`config.mk`:
```
export PLATFORM = ihp-sg13g2
export DESIGN_NAME = tl_fifo_drain_arbiter
export DESIGN_NICKNAME = d
export VERILOG_FILES = /design/src/rtl/tl_fifo_drain_arbiter_pkg.sv /design/src/rtl/tl_fifo_drain_arbiter_rr.sv /design/src/rtl/tl_fifo_drain_arbiter.sv
export SDC_FILE = /design/constraint.sdc
export NUM_CORES = 1
export LEC_CHECK = 0
export BUFFER_PORTS_ARGS = -buffer_cell sg13g2_buf_2
export CAP_MARGIN = 20
export CORE_AREA = 18 18 114 117
export CTS_CLUSTER_DIAMETER = 150
export DETAILED_ROUTE_END_ITERATION = 8
export DIE_AREA = 0 0 132 135
export PLACE_DENSITY_LB_ADDON = 0.15
export SYNTH_ARGS = -nofsm -noshare
export SYNTH_HDL_FRONTEND = slang
export SYNTH_SLANG_ARGS = --single-unit
```
`constraint.sdc`:
```
create_clock -name clk -period 2.9 [get_ports clk]
set_input_delay 0.29 -clock clk [delete_from_list [all_inputs] [get_ports clk]]
set_output_delay 0.29 -clock clk [all_outputs]
set_load 0.05 [all_outputs]
```
`src/rtl/tl_fifo_drain_arbiter_pkg.sv`:
```
// rtl/tl_fifo_drain_arbiter_pkg.sv - shared constants and FSM encoding for the FIFO drain arbiter
package tl_fifo_drain_arbiter_pkg;

  localparam int NUM_SRC          = 4;
  localparam int DEF_LINE_SIZE    = 12;
  localparam int DEF_HOLDOFF      = 3;

  typedef enum logic [1:0] {
    ST_IDLE   = 2'd0,
    ST_ACTIVE = 2'd1,
    ST_DRAIN  = 2'd2
  } state_e;

endpackage

```
`src/rtl/tl_fifo_drain_arbiter_rr.sv`:
```
// rtl/tl_fifo_drain_arbiter_rr.sv - 4-way combinational round-robin arbiter
module rr_arbiter4 (
  input  logic [3:0] req,
  input  logic [1:0] ptr,
  output logic       grant_valid,
  output logic [1:0] grant_idx
);

  logic [1:0] cand;

  // First requester found scanning ptr, ptr+1, ... with natural 2-bit wrap.
  always_comb begin
    grant_valid = 1'b0;
    grant_idx   = ptr;
    cand        = ptr;
    for (int k = 0; k < 4; k++) begin
      cand = ptr + 2'(k);
      if (!grant_valid && req[cand]) begin
        grant_valid = 1'b1;
        grant_idx   = cand;
      end
    end
  end

endmodule

```
`src/rtl/tl_fifo_drain_arbiter.sv`:
```
// rtl/tl_fifo_drain_arbiter.sv - drains four source FIFOs into one destination FIFO
module tl_fifo_drain_arbiter
  import tl_fifo_drain_arbiter_pkg::*;
#(
  parameter int LINE_SIZE = DEF_LINE_SIZE,
  parameter int HOLDOFF   = DEF_HOLDOFF
) (
  input  logic                         clk,
  input  logic                         reset,
  input  logic                         en,
  input  logic [NUM_SRC-1:0]           src_empty,
  input  logic [NUM_SRC*LINE_SIZE-1:0] src_data,
  input  logic                         dst_afull,
  output logic [NUM_SRC-1:0]           src_pop,
  output logic                         dst_push,
  output logic [LINE_SIZE-1:0]         dst_data,
  output logic [1:0]                   last_src,
  output logic                         idle
);

  localparam int HOLD_W = (HOLDOFF < 1) ? 1 : $clog2(HOLDOFF + 1);

  state_e                state_q, state_d;
  logic [1:0]            rr_ptr_q, rr_ptr_d;
  logic [HOLD_W-1:0]     hold_cnt_q [NUM_SRC];
  logic [HOLD_W-1:0]     hold_cnt_d [NUM_SRC];
  logic                  s0_valid_q, s0_valid_d;
  logic [1:0]            s0_idx_q, s0_idx_d;
  logic                  s1_valid_q, s1_valid_d;
  logic [1:0]            s1_idx_q, s1_idx_d;
  logic [NUM_SRC-1:0]    src_pop_q, src_pop_d;
  logic                  dst_push_q, dst_push_d;
  logic [LINE_SIZE-1:0]  dst_data_q, dst_data_d;
  logic [1:0]            last_src_q, last_src_d;
  logic                  idle_q, idle_d;

  logic [NUM_SRC-1:0]    eligible;
  logic                  grant_valid;
  logic [1:0]            grant_idx;
  logic                  issue;

  always_comb begin
    for (int i = 0; i < NUM_SRC; i++) begin
      eligible[i] = !src_empty[i] && (hold_cnt_q[i] == '0);
    end
  end

  rr_arbiter4 u_arb (
    .req         (eligible),
    .ptr         (rr_ptr_q),
    .grant_valid (grant_valid),
    .grant_idx   (grant_idx)
  );

  always_comb begin
    state_d    = state_q;
    rr_ptr_d   = rr_ptr_q;
    src_pop_d  = '0;
    dst_data_d = dst_data_q;
    last_src_d = last_src_q;

    // Dropping en in ACTIVE must suppress the issue on that same edge.
    issue = (state_q == ST_ACTIVE) && en && !dst_afull && grant_valid;

    for (int i = 0; i < NUM_SRC; i++) begin
      hold_cnt_d[i] = (hold_cnt_q[i] != '0) ? hold_cnt_q[i] - HOLD_W'(1) : '0;
    end

    if (issue) begin
      src_pop_d[grant_idx]  = 1'b1;
      rr_ptr_d              = grant_idx + 2'd1;
      hold_cnt_d[grant_idx] = HOLD_W'(HOLDOFF);
    end

    s0_valid_d = issue;
    s0_idx_d   = issue ? grant_idx : s0_idx_q;
    s1_valid_d = s0_valid_q;
    s1_idx_d   = s0_idx_q;

    // Stage 1 lines up with the FIFO's registered data_out, so capture it now.
    dst_push_d = s1_valid_q;
    if (s1_valid_q) begin
      dst_data_d = src_data[int'(s1_idx_q) * LINE_SIZE +: LINE_SIZE];
      last_src_d = s1_idx_q;
    end

    case (state_q)
      ST_IDLE:   if (en) state_d = ST_ACTIVE;
      ST_ACTIVE: if (!en) state_d = ST_DRAIN;
      ST_DRAIN: begin
        if (en)                             state_d = ST_ACTIVE;
        else if (!s0_valid_q && !s1_valid_q) state_d = ST_IDLE;
      end
      default:   state_d = ST_IDLE;
    endcase

    idle_d = (state_d == ST_IDLE);
  end

  always_ff @(posedge clk or posedge reset) begin
    if (reset) begin
      state_q    <= ST_IDLE;
      rr_ptr_q   <= 2'd0;
      for (int i = 0; i < NUM_SRC; i++) hold_cnt_q[i] <= '0;
      s0_valid_q <= 1'b0;
      s0_idx_q   <= 2'd0;
      s1_valid_q <= 1'b0;
      s1_idx_q   <= 2'd0;
      src_pop_q  <= '0;
      dst_push_q <= 1'b0;
      dst_data_q <= '0;
      last_src_q <= 2'd0;
      idle_q     <= 1'b1;
    end else begin
      state_q    <= state_d;
      rr_ptr_q   <= rr_ptr_d;
      for (int i = 0; i < NUM_SRC; i++) hold_cnt_q[i] <= hold_cnt_d[i];
      s0_valid_q <= s0_valid_d;
      s0_idx_q   <= s0_idx_d;
      s1_valid_q <= s1_valid_d;
      s1_idx_q   <= s1_idx_d;
      src_pop_q  <= src_pop_d;
      dst_push_q <= dst_push_d;
      dst_data_q <= dst_data_d;
      last_src_q <= last_src_d;
      idle_q     <= idle_d;
    end
  end

  assign src_pop  = src_pop_q;
  assign dst_push = dst_push_q;
  assign dst_data = dst_data_q;
  assign last_src = last_src_q;
  assign idle     = idle_q;

endmodule
```
==> impl_metrics.csv, run 1 <==
group,metric,value,unit
run_status,outcome,"finished clean",
timing,drv_slew,0,
clocking,cts_resized,0,
finish,mostFrequentLayoutCells,"buf_2, dfrbpq_1, mux2_1",
critical_path,path_max_fanout,6,
logic_synthesis,synth_cell_type_count,23,
route,drc,0,
timing,timing.hold.ws,0.214,ns
hold_path,min_delay_path_depth,0,
critical_path,worstPathRequired,3.01,ns
timing,grt_setup_unrepaired,"false",
logic_synthesis,yosysTopAreaCellShare,57.4,%
power_and_ir_drop,p_per_area,444,nW/um2
critical_path,cpLargestDelayFamily,"simple AND/OR/NAND/NOR gates",
clocking,root_buffer,"buf_4",
timing,min_period,1.31,ns
critical_path,path_depth,6,
timing,worst_slew_pin_slew,0.333,ns
clocking,cts_sinks,38,
clocking,cts_tree,"done",
route,wl_per_cell,30.6,um
finish,layout_commonest_cell,"buf_2",
floorplanning,rows,25,
clocking,post-cts-setup-buffers,0,
placed_design,dp.cells,210,
critical_path,critPathArrivalTime,1.41,ns
clocking,clk_latency,0.22,ns
timing,fmax,0.765,GHz
global_route,grt_first_pass_wirelength,10100,um
logic_synthesis,synth_seq_cells,38,
route,dr.pass1.iters,4,
floorplanning,start_util,36.0,%
timing,drv_fanout,0,
clocking,clk_pin_slew,0.04,ns
logic_synthesis,syn_area_per_cell,25.0,um2
finish,final_cells,221,
timing,setup_viol,0,
clocking,cts_buffers,9,
critical_path,cp_slowest_cell,"o21ai_1",
critical_path,path_buf_inv,0,
timing,tns,0,ns
logic_synthesis,yosysTopAreaCell,"dfrbpq_1",
route,ant_nets,0,
timing,hold_viol,0,
critical_path,rr_worst_depth,6,
floorplanning,dieArea,17800,um2
timing,period_share,45.1,%
critical_path,end_kind,"flip-flop",
critical_path,crit_chain,"nor3_2 > or2_1 > a22oi_1 > o21ai_1 > and3_1 > or3_1",
route,drt_iter0_markers,75,
critical_path,max_stage_delay,0.27,ns
route,routed_wl,6760,um
floorplanning,num_tap_cells,0,
finish,area_delta_synth_final,26.4,%
finish,final_core_util,45.4,%
finish,final_nets,277,
placed_design,port_buffers,75,
finish,antenna_cells,0,
placed_design,gp_congestion,0.504,
critical_path,critPathLaunchType,"flip-flop",
route,vias,1296,
run,drv_cap,0,
floorplanning,die_width,132,um
global_route,grt_pass1_vias,1429,
logic_synthesis,synth_area,3250,um2
power_and_ir_drop,ir_drop,2000,uV
logic_synthesis,synth_area_leaders,"dfrbpq_1, mux4_1, mux2_1",
floorplanning,fp.dieH,135,um
logic_synthesis,synthFlopType,"dfrbpq_1",
timing,slew_headroom,86.7,%
global_route,grt_max_degree,9,
floorplanning,io_pins,76,
clocking,cts_buffer_depth,2,
global_route,grt_antenna_before_repair,0,
global_route,track_usage,5.32,%
placed_design,dp_hpwl,5490,um
floorplanning,core_area,9030,um2
global_route,overflow,0,
route,viasPerCell,5.86,
critical_path,path_class,"flip-flop to flip-flop",
hold_path,min_path_type,"flip-flop to flip-flop",
logic_synthesis,ys_seq_area_share,57.4,%
logic_synthesis,ys_warn_count,1,
logic_synthesis,synthesis.nets,186,
clocking,ctsHoldBuffers,0,
clocking,htree_levels,3,
finish,layout-drive-gt1-share,41.6,%
power_and_ir_drop,leakage,0.334,uW
logic_synthesis,syn-instance-count,130,
timing,skew,0.00281,ns
-- worst reg2reg max path: stages (launching register included) --
cell	delay (ns)
dfrbpq_1	0.21
nor3_2	0.19
or2_1	0.13
a22oi_1	0.06
o21ai_1	0.27
and3_1	0.23
or3_1	0.11
-- cell families after synthesis --
| kind of cell | share of synthesized area, % |
|---|---|
| multiplexers | 22.5 |
| AND/OR/NAND/NOR | 11.3 |
| flip-flops | 57.4 |
| buffers and inverters | 2.85 |
| AO/OA/AOI/OAI | 5.98 |
-- flip-flops by register name (all words and copies together) (netlist names) --
register / cells
dst_data: 12
hold_cnt_q: 8
src_pop: 4
last_src: 2
rr_ptr_q: 2
s0_idx_q: 2
s1_idx_q: 2
state_q: 2
dst_push: 1
dst_push_d: 1
idle: 1
s0_valid_q: 1
-- path summary, 6_finish.rpt --
kind                                           endpoint  slack, ns                    start
max in group asynchronous            dst_push$_DFF_PP0_       1.90                    reset
worst max register to register  rr_ptr_q[1]$_DFFE_PP0P_       1.59  hold_cnt_q[6]$_DFF_PP0_
worst max-delay path            rr_ptr_q[1]$_DFFE_PP0P_       1.59  hold_cnt_q[6]$_DFF_PP0_
worst min register to register     dst_push_d$_DFF_PP0_       0.21     s0_valid_q$_DFF_PP0_
worst min-delay path               dst_push_d$_DFF_PP0_       0.21     s0_valid_q$_DFF_PP0_
min in group asynchronous       hold_cnt_q[6]$_DFF_PP0_       0.34                    reset
-- cell type report --
type | count | area, um2
fillers | 520 | 4920
flip-flops and latches | 38 | 1860
multi-input cells | 78 | 1290
repair buffers | 85 | 753
clock buffers | 9 | 131
inverters | 9 | 54.4
clock inverters | 2 | 10.9
-- routing by layer --
| metal | wire, um | GRT usage, % | vias up |
|---|---|---|---|
| Metal3 | 2900 | 7.85 | 21 |
| Metal2 | 3760 | 14.4 | 572 |
| Metal1 | - | - | 703 |
| Metal5 | 0 | 0 | - |
| Metal4 | 98 | 0 | 0 |
-- Yosys cell counts (all sizes together), types with 2 or more instances --
library cell / n
mux4: 12
mux2: 15
nor3: 7
a22oi: 2
or2: 3
a21oi: 5
inv: 9
o21ai: 7
buf: 5
nor4: 4
nand2b: 7
a21o: 5
nor2: 4
or3: 2
dfrbpq: 38
and2: 2
-- stage by stage --
stage	instance area (um2)	setup slack (ns)	power, uW
floorplan	3250	1.70	1440
global placement	3960	1.52	1600
detailed placement	3960	1.46	1610
CTS	4100	1.59	1840
global route	4100	1.46	1900
finish	4100	1.59	1820
-- power breakdown --
group / internal (uW) / switching (uW) / total [uW]
Sequential: 911 / 73.1 / 984
Combinational: 296 / 313 / 609
Clock: 116 / 114 / 230
Total: 1320 / 501 / 1820
(Power assumes the default switching activity.)
==> run 2: changes to the inputs <==
--- a/config.mk
+++ b/config.mk
@@ -5,12 +5,13 @@
 export SDC_FILE = /design/constraint.sdc
 export NUM_CORES = 1
 export LEC_CHECK = 0
+export ABC_AREA = 1
 export BUFFER_PORTS_ARGS = -buffer_cell sg13g2_buf_2
 export CAP_MARGIN = 20
-export CORE_AREA = 18 18 114 117
+export CORE_AREA = 18 18 121 124
 export CTS_CLUSTER_DIAMETER = 150
 export DETAILED_ROUTE_END_ITERATION = 8
-export DIE_AREA = 0 0 132 135
+export DIE_AREA = 0 0 139 142
 export PLACE_DENSITY_LB_ADDON = 0.15
 export SYNTH_ARGS = -nofsm -noshare
 export SYNTH_HDL_FRONTEND = slang
==> constraint.sdc (replaced) <==
create_clock -name clk -period 1.3 [get_ports clk]
set_input_delay 0.13 -clock clk [delete_from_list [all_inputs] [get_ports clk]]
set_output_delay 0.13 -clock clk [all_outputs]
set_load 0.05 [all_outputs]
==> run 2 against run 1 <==
Compared with the run above: the flow now finishes with violations (negative setup slack); largest power group is now combinational logic; synthesized area increased by 14%; critical path depth is 6 higher; clock-buffer cell count unchanged; utilization up 1.5 points; synthesized cell count increased by 87%; highest routed layer unchanged; maximum frequency decreased by 2.0%.
==> impl_metrics.csv, run 2 <==
group,metric,value,unit
clocking,clk_pin_slew,0.04,ns
global_route,track_usage,5.60,%
critical_path,startpoint,"rr_ptr_q[0]$_DFFE_PP0P_",
floorplanning,die_width,139,um
logic_synthesis,syn-instance-count,243,
finish,antenna_cells,0,
timing,hold_viol,0,
clocking,cts_buffers,9,
run_status,violations,"negative setup slack",
logic_synthesis,synthFlopType,"dfrbpq_1",
timing,drv_fanout,0,
route,drt_iter0_markers,83,
critical_path,critPathLaunchType,"flip-flop",
critical_path,cp_slowest_cell,"dfrbpq_2",
logic_synthesis,synth_area,3690,um2
logic_synthesis,synth.top_cells.by_count,"o21ai_1, dfrbpq_1, inv_1, nand2_1",
hold_path,min_delay_path_depth,2,
critical_path,critPathArrivalTime,1.44,ns
clocking,ctsHoldBuffers,0,
power_and_ir_drop,power_frac_clock,10.2,%
finish,nFillCells,676,
finish,mostFrequentLayoutCells,"buf_2, buf_1, o21ai_1",
route,drc,0,
placed_design,dp_hpwl,6530,um
critical_path,r2r-start,"rr_ptr_q[0]$_DFFE_PP0P_",
finish,final_nets,434,
power_and_ir_drop,ir_drop,19600,uV
floorplanning,rows,27,
clocking,cts_buffer_depth,2,
power_and_ir_drop,p_per_area,1020,nW/um2
finish,layout-drive-gt1-share,33.9,%
timing,grt_setup_unrepaired,"true",
critical_path,end_kind,"flip-flop",
timing,setup_viol,11,
logic_synthesis,ys_seq_area_share,50.5,%
critical_path,cpLargestDelayFamily,"simple AND/OR/NAND/NOR gates",
floorplanning,dieArea,19700,um2
power_and_ir_drop,power_frac_seq,43.8,%
logic_synthesis,synth_area_leaders,"dfrbpq_1, o21ai_1, inv_1",
power_and_ir_drop,switchingPower,1790,uW
critical_path,worstPathRequired,1.40,ns
power_and_ir_drop,leakage,0.368,uW
global_route,overflow,0,
power_and_ir_drop,comb_power_share,46.0,%
critical_path,rr_worst_depth,12,
critical_path,r2r_end,"rr_ptr_q[1]$_DFFE_PP0P_",
critical_path,path_buf_inv,4,
logic_synthesis,yosysTopAreaCellShare,50.5,%
clocking,root_buffer,"buf_4",
finish,area_delta_synth_final,33.5,%
logic_synthesis,yosysTopAreaCell,"dfrbpq_1",
timing,tns,-0.186,ns
finish,largest_reg_flops,12,
placed_design,port_buffers,75,
route,routed_wl,8050,um
power_and_ir_drop,switching_share,35.5,%
run_status,outcome,"finished with violations",
timing,slew_headroom,90.3,%
global_route,grt_pass1_vias,2003,
critical_path,cpMostUsedCell,"nand3_1",
logic_synthesis,ys_warn_count,1,
critical_path,max_stage_delay,0.20,ns
floorplanning,fp.dieH,142,um
finish,layout_commonest_cell,"buf_2",
clocking,htree_levels,3,
timing,period_share,103,%
timing,min_period,1.33,ns
clocking,clk_latency,0.22,ns
logic_synthesis,synth_cell_type_count,25,
critical_path,path_max_fanout,6,
clocking,cts_sinks,38,
placed_design,dp_slack,-0.0631,ns
timing,drv_slew,0,
route,ant_nets,0,
critical_path,crit_chain,"buf_8 > inv_8 > nand3_1 > buf_1 > nand3_1 > nand2_2 > nand2_1 > nand3_1 > buf_1 > a21oi_2 > nand2_2 > nand3_1",
global_route,grt_max_degree,9,
critical_path,reg2reg_slack,-0.03,ns
timing,worst_slew_pin_slew,0.242,ns
critical_path,path_depth,12,
run,drv_cap,0,
logic_synthesis,synth_seq_cells,38,
finish,seqCellArea,1870,um2
route,vias,1955,
logic_synthesis,synthesis.nets,299,
critical_path,path_class,"flip-flop to flip-flop",
floorplanning,core_area,10500,um2
timing,skew,0.00312,ns
power_and_ir_drop,power.internal,3250,uW
timing,fmax,0.750,GHz
route,dr.pass1.iters,4,
critical_path,endpoint,"rr_ptr_q[1]$_DFFE_PP0P_",
route,viasPerCell,5.17,
route,wl_per_cell,21.3,um
finish,final_core_util,46.9,%
hold_path,min_path_type,"primary input to flip-flop",
finish,multi_input_area,1550,um2
floorplanning,num_tap_cells,0,
clocking,cts_tree,"done",
floorplanning,io_pins,76,
global_route,grt_first_pass_wirelength,12300,um
floorplanning,start_util,35.2,%
logic_synthesis,synth.most_common_cell,"o21ai_1",
logic_synthesis,syn_area_per_cell,15.2,um2
timing,setup_ws,-0.0330,ns
global_route,grt_antenna_before_repair,0,
placed_design,gp_congestion,0.517,
-- run 2: power by group through the flow --
stage                     Combinational, uW  Clock, uW  Sequential (uW)
after floorplan                        1110          0             2580
after global placement                 2150          0             2220
after detailed placement               2140          0             2220
after CTS                              2240        533             2210
after global routing                   2550        579             2240
final                                  2320        515             2210
-- run 2: metrics by stage --
step | total power, uW | hold WS, ns | cell area, um2 | std cells
finish | 5040 | 0.0245 | 4920 | 378
global route | 5370 | 0.00775 | 4920 | 378
CTS | 4980 | 0.0130 | 4850 | 376
detailed placement | 4360 | 0.199 | 4620 | 356
global placement | 4370 | 0.202 | 4620 | 356
floorplan | 3690 | 0.186 | 3690 | 243
-- run 2: metal layers --
| metal | vias to the layer above | global-route usage [%] | routed length [um] |
|---|---|---|---|
| Metal1 | 1097 | - | - |
| Metal2 | 836 | 13.5 | 4150 |
| Metal3 | 22 | 9.39 | 3810 |
| Metal4 | 0 | 0 | 94 |
| Metal5 | - | 0 | 0 |
-- run 2: worst min path at each step --
| stage | start | slack [ns] | end |
|---|---|---|---|
| after floorplan | en | 0.19 | state_q[1]$_DFF_PP0_ |
| after global placement | s0_idx_q[0]$_DFFE_PP0P_ | 0.20 | s1_idx_q[0]$_DFF_PP0_ |
| after detailed placement | s0_valid_q$_DFF_PP0_ | 0.20 | dst_push_d$_DFF_PP0_ |
| after CTS | en | 0.01 | state_q[1]$_DFF_PP0_ |
| after global routing | en | 0.008 | state_q[1]$_DFF_PP0_ |
| final | en | 0.02 | state_q[1]$_DFF_PP0_ |
-- run 2: cell families after synthesis --
| group | count (synthesis) | synth area share, % |
|---|---|---|
| flip-flops | 38 | 50.5 |
| AO/OA/AOI/OAI | 66 | 16.7 |
| XOR/XNOR | 1 | 0.394 |
| multiplexers | 10 | 4.97 |
| buffers and inverters | 48 | 9.06 |
| AND/OR/NAND/NOR | 80 | 18.3 |
-- run 2: area by class of cell --
| type | count | area share, % |
|---|---|---|
| clock buffer | 9 | 2.65 |
| clock inverter | 2 | 0.221 |
| inverter | 38 | 4.65 |
| multi-input combinational | 157 | 31.5 |
| sequential | 38 | 37.9 |
| timing repair buffer | 134 | 23.1 |
-- run 2: worst register-to-register path: stages (launching register included) --
cell      delay [ns]
dfrbpq_2        0.20
buf_8           0.09
inv_8           0.03
nand3_1         0.13
buf_1           0.10
nand3_1         0.05
nand2_2         0.07
nand2_1         0.06
nand3_1         0.11
buf_1           0.10
a21oi_2         0.12
nand2_2         0.09
nand3_1         0.06
-- run 2: what timing repair did --
action	in CTS	in global routing
pin swaps	14	12
setup buffers	9	3
gates resized for setup	6	17
endpoints found under the setup margin	14	17
==> run 3: changes to the inputs <==
--- a/config.mk
+++ b/config.mk
@@ -8,11 +8,12 @@
 export ABC_AREA = 1
 export BUFFER_PORTS_ARGS = -buffer_cell sg13g2_buf_2
 export CAP_MARGIN = 20
-export CORE_AREA = 18 18 121 124
+export CORE_AREA = 18 18 124 127
 export CTS_CLUSTER_DIAMETER = 150
 export DETAILED_ROUTE_END_ITERATION = 8
-export DIE_AREA = 0 0 139 142
+export DIE_AREA = 0 0 142 145
 export PLACE_DENSITY_LB_ADDON = 0.15
 export SYNTH_ARGS = -nofsm -noshare
 export SYNTH_HDL_FRONTEND = slang
+export SYNTH_HIERARCHICAL = 1
 export SYNTH_SLANG_ARGS = --single-unit
==> run 3 against run 2 <==
Compared with the run above: the run still ends with negative setup slack unresolved; maximum frequency decreased by 4.9%; critical path depth increased by 3; non-clock buffer count decreased by 14; critical path type unchanged; largest cell class unchanged; largest power group is now sequential cells.
==> impl_metrics.csv, run 3 <==
group,metric,value,unit
timing,grt_setup_unrepaired,"true",
run_status,violations,"negative setup slack",
logic_synthesis,synth_seq_cells,38,
floorplanning,rows,28,
power_and_ir_drop,p_per_area,997,nW/um2
critical_path,path_class,"flip-flop to flip-flop",
run,drv_cap,0,
logic_synthesis,synth_cell_type_count,24,
logic_synthesis,synth.top_cells.by_count,"nand2_1, nand2b_1, dfrbpq_1, nand3_1, inv_1",
global_route,grt_pass1_vias,2135,
logic_synthesis,yosysTopAreaCellShare,47.6,%
power_and_ir_drop,power_frac_clock,11.5,%
floorplanning,core_area,11200,um2
finish,antenna_cells,0,
route,routed_wl,8420,um
placed_design,gp_congestion,0.452,
power_and_ir_drop,switchingPower,1770,uW
logic_synthesis,syn-instance-count,276,
power_and_ir_drop,power_frac_seq,44.7,%
global_route,grt_max_degree,9,
logic_synthesis,ys_warn_count,4,
critical_path,rr_worst_depth,15,
power_and_ir_drop,ir_drop,11900,uV
critical_path,end_kind,"flip-flop",
clocking,clk_pin_slew,0.04,ns
placed_design,port_buffers,75,
finish,area_delta_synth_final,29.6,%
route,ant_nets,0,
clocking,cts_tree,"done",
global_route,overflow,0,
finish,layout_commonest_cell,"buf_2",
logic_synthesis,synthesis.nets,332,
run_status,outcome,"finished with violations",
critical_path,critPathLaunchType,"flip-flop",
timing,setup_viol,16,
timing,fmax,0.713,GHz
power_and_ir_drop,power,5050,uW
power_and_ir_drop,power.internal,3290,uW
timing,hold_viol,0,
logic_synthesis,synth_area_leaders,"dfrbpq_1, nand2_1, nand2b_1",
route,wl_per_cell,20.8,um
clocking,cts_sinks,38,
route,viasPerCell,5.07,
placed_design,placed_area,4750,um2
timing,drv_fanout,0,
logic_synthesis,synthFlopType,"dfrbpq_1",
finish,largest_reg_flops,12,
timing,worst_slew_pin_slew,0.200,ns
floorplanning,dieArea,20600,um2
power_and_ir_drop,leakage,0.403,uW
route,drc,0,
route,dr.pass1.iters,4,
floorplanning,num_tap_cells,0,
hold_path,min_path_type,"primary input to flip-flop",
finish,final_nets,455,
clocking,cts_buffers,9,
finish,fin_area,5070,um2
placed_design,dp_hpwl,6630,um
timing,tns,-1.04,ns
critical_path,worstPathRequired,1.40,ns
hold_path,min_delay_path_depth,2,
clocking,root_buffer,"buf_4",
timing,min_period,1.40,ns
clocking,htree_levels,3,
floorplanning,die_width,142,um
global_route,track_usage,5.69,%
clocking,clk_latency,0.22,ns
timing,slew_headroom,92.0,%
clocking,cts_buffer_depth,2,
power_and_ir_drop,switching_share,35.0,%
floorplanning,io_pins,76,
critical_path,path_max_fanout,5,
timing,setup_ws,-0.102,ns
clocking,ctsHoldBuffers,0,
logic_synthesis,yosysTopAreaCell,"dfrbpq_1",
route,vias,2049,
logic_synthesis,synth.most_common_cell,"nand2_1",
route,drt_iter0_markers,122,
logic_synthesis,ys_seq_area_share,47.6,%
floorplanning,start_util,35.0,%
logic_synthesis,synth_area,3910,um2
timing,drv_slew,0,
finish,final_core_util,45.4,%
finish,layout-drive-gt1-share,31.4,%
global_route,grt_first_pass_wirelength,13200,um
timing,skew,0.00631,ns
logic_synthesis,syn_area_per_cell,14.2,um2
critical_path,critPathArrivalTime,1.51,ns
finish,mostFrequentLayoutCells,"buf_2, nand2_1, nand2b_1",
power_and_ir_drop,comb_power_share,43.9,%
global_route,grt_antenna_before_repair,0,
floorplanning,fp.dieH,145,um
timing,period_share,108,%
[run 3: cell count changes after synthesis, sizes merged, moves of 2 or more]
cell,previous run,this run
nand2,31,75
nand3,19,38
nand2b,4,42
mux2,10,0
a22oi,3,0
nor2,21,13
nor2b,3,5
inv,38,34
a21oi,16,3
o21ai,45,10
nor3,0,5
buf,10,8
[run 3: worst paths after layout]
check	start	to	slack, ns
max	rr_ptr_q[0]$_DFFE_PP0P_	rr_ptr_q[1]$_DFFE_PP0P_	-0.10
min	en	state_q[1]$_DFF_PP0_	0.04
max reg2reg	rr_ptr_q[0]$_DFFE_PP0P_	rr_ptr_q[1]$_DFFE_PP0P_	-0.10
min reg2reg	s0_idx_q[1]$_DFFE_PP0P_	s1_idx_q[1]$_DFF_PP0_	0.21
max in group asynchronous	reset	dst_data[7]$_DFFE_PP0P_	0.71
min in group asynchronous	reset	state_q[1]$_DFF_PP0_	0.24
[run 3: timing repair]
item                       CTS  global route
gates cloned                 0             0
pin swaps                   10             5
setup endpoints to repair   17            17
gates resized for setup     18             0
setup buffers               10             1
[run 3: metrics by stage]
stage | worst slack [ns] | hold slack [ns] | std cells
6_report | -0.102 | 0.0436 | 404
2_1_floorplan | -0.00433 | 0.189 | 276
3_5_place_dp | -0.0982 | 0.201 | 378
4_1_cts | -0.0610 | 0.0320 | 403
3_3_place_gp | -0.123 | 0.201 | 378
5_1_grt | -0.246 | 0.0228 | 404
[run 3: kinds of logic after synthesis]
logic type      after synthesis  synth area share, %
flops                        38                 47.6
xor+xnor                      3                 1.11
simple gates                179                 38.3
buf+inv                      42                 9.69
compound gates               14                 3.34
[run 3: layout make-up]
| class | count | area (um2) |
|---|---|---|
| clock buffers | 14 | 167 |
| clock inverters | 2 | 10.9 |
| fillers | 711 | 6110 |
| inverters | 34 | 212 |
| multi-input cells | 196 | 1750 |
| flip-flops and latches | 38 | 1870 |
| repair buffers | 120 | 1070 |
[run 3: critical path, stage by stage, from the launching register on]
cell      delay [ns]
dfrbpq_2        0.23
buf_8           0.10
inv_8           0.03
nand2_2         0.03
nand3_1         0.08
nand2_2         0.06
nor2b_2         0.12
nand3_1         0.11
buf_1           0.09
buf_1           0.06
nand3_1         0.05
nand2_2         0.08
inv_2           0.06
nor2_2          0.04
nor2_1          0.07
o21ai_1         0.06
[run 3: power groups by stage]
stage	registers (uW)	logic [uW]	clock network, uW
floorplan	2600	1200	0
global placement	2270	2020	0
detailed placement	2270	2010	0
CTS	2260	2200	603
global route	2290	2440	662
finish	2260	2220	580
[run 3: routing by layer]
layer   wire (um)  vias up  part of all wire (%)  global-route usage, %
Metal3       3890       19                    46                   9.41
Metal5          0        -                     0                      0
Metal2       4460      893                    53                   13.8
Metal4         69        0                  0.82                      0
Metal1          -     1137                     -                      -
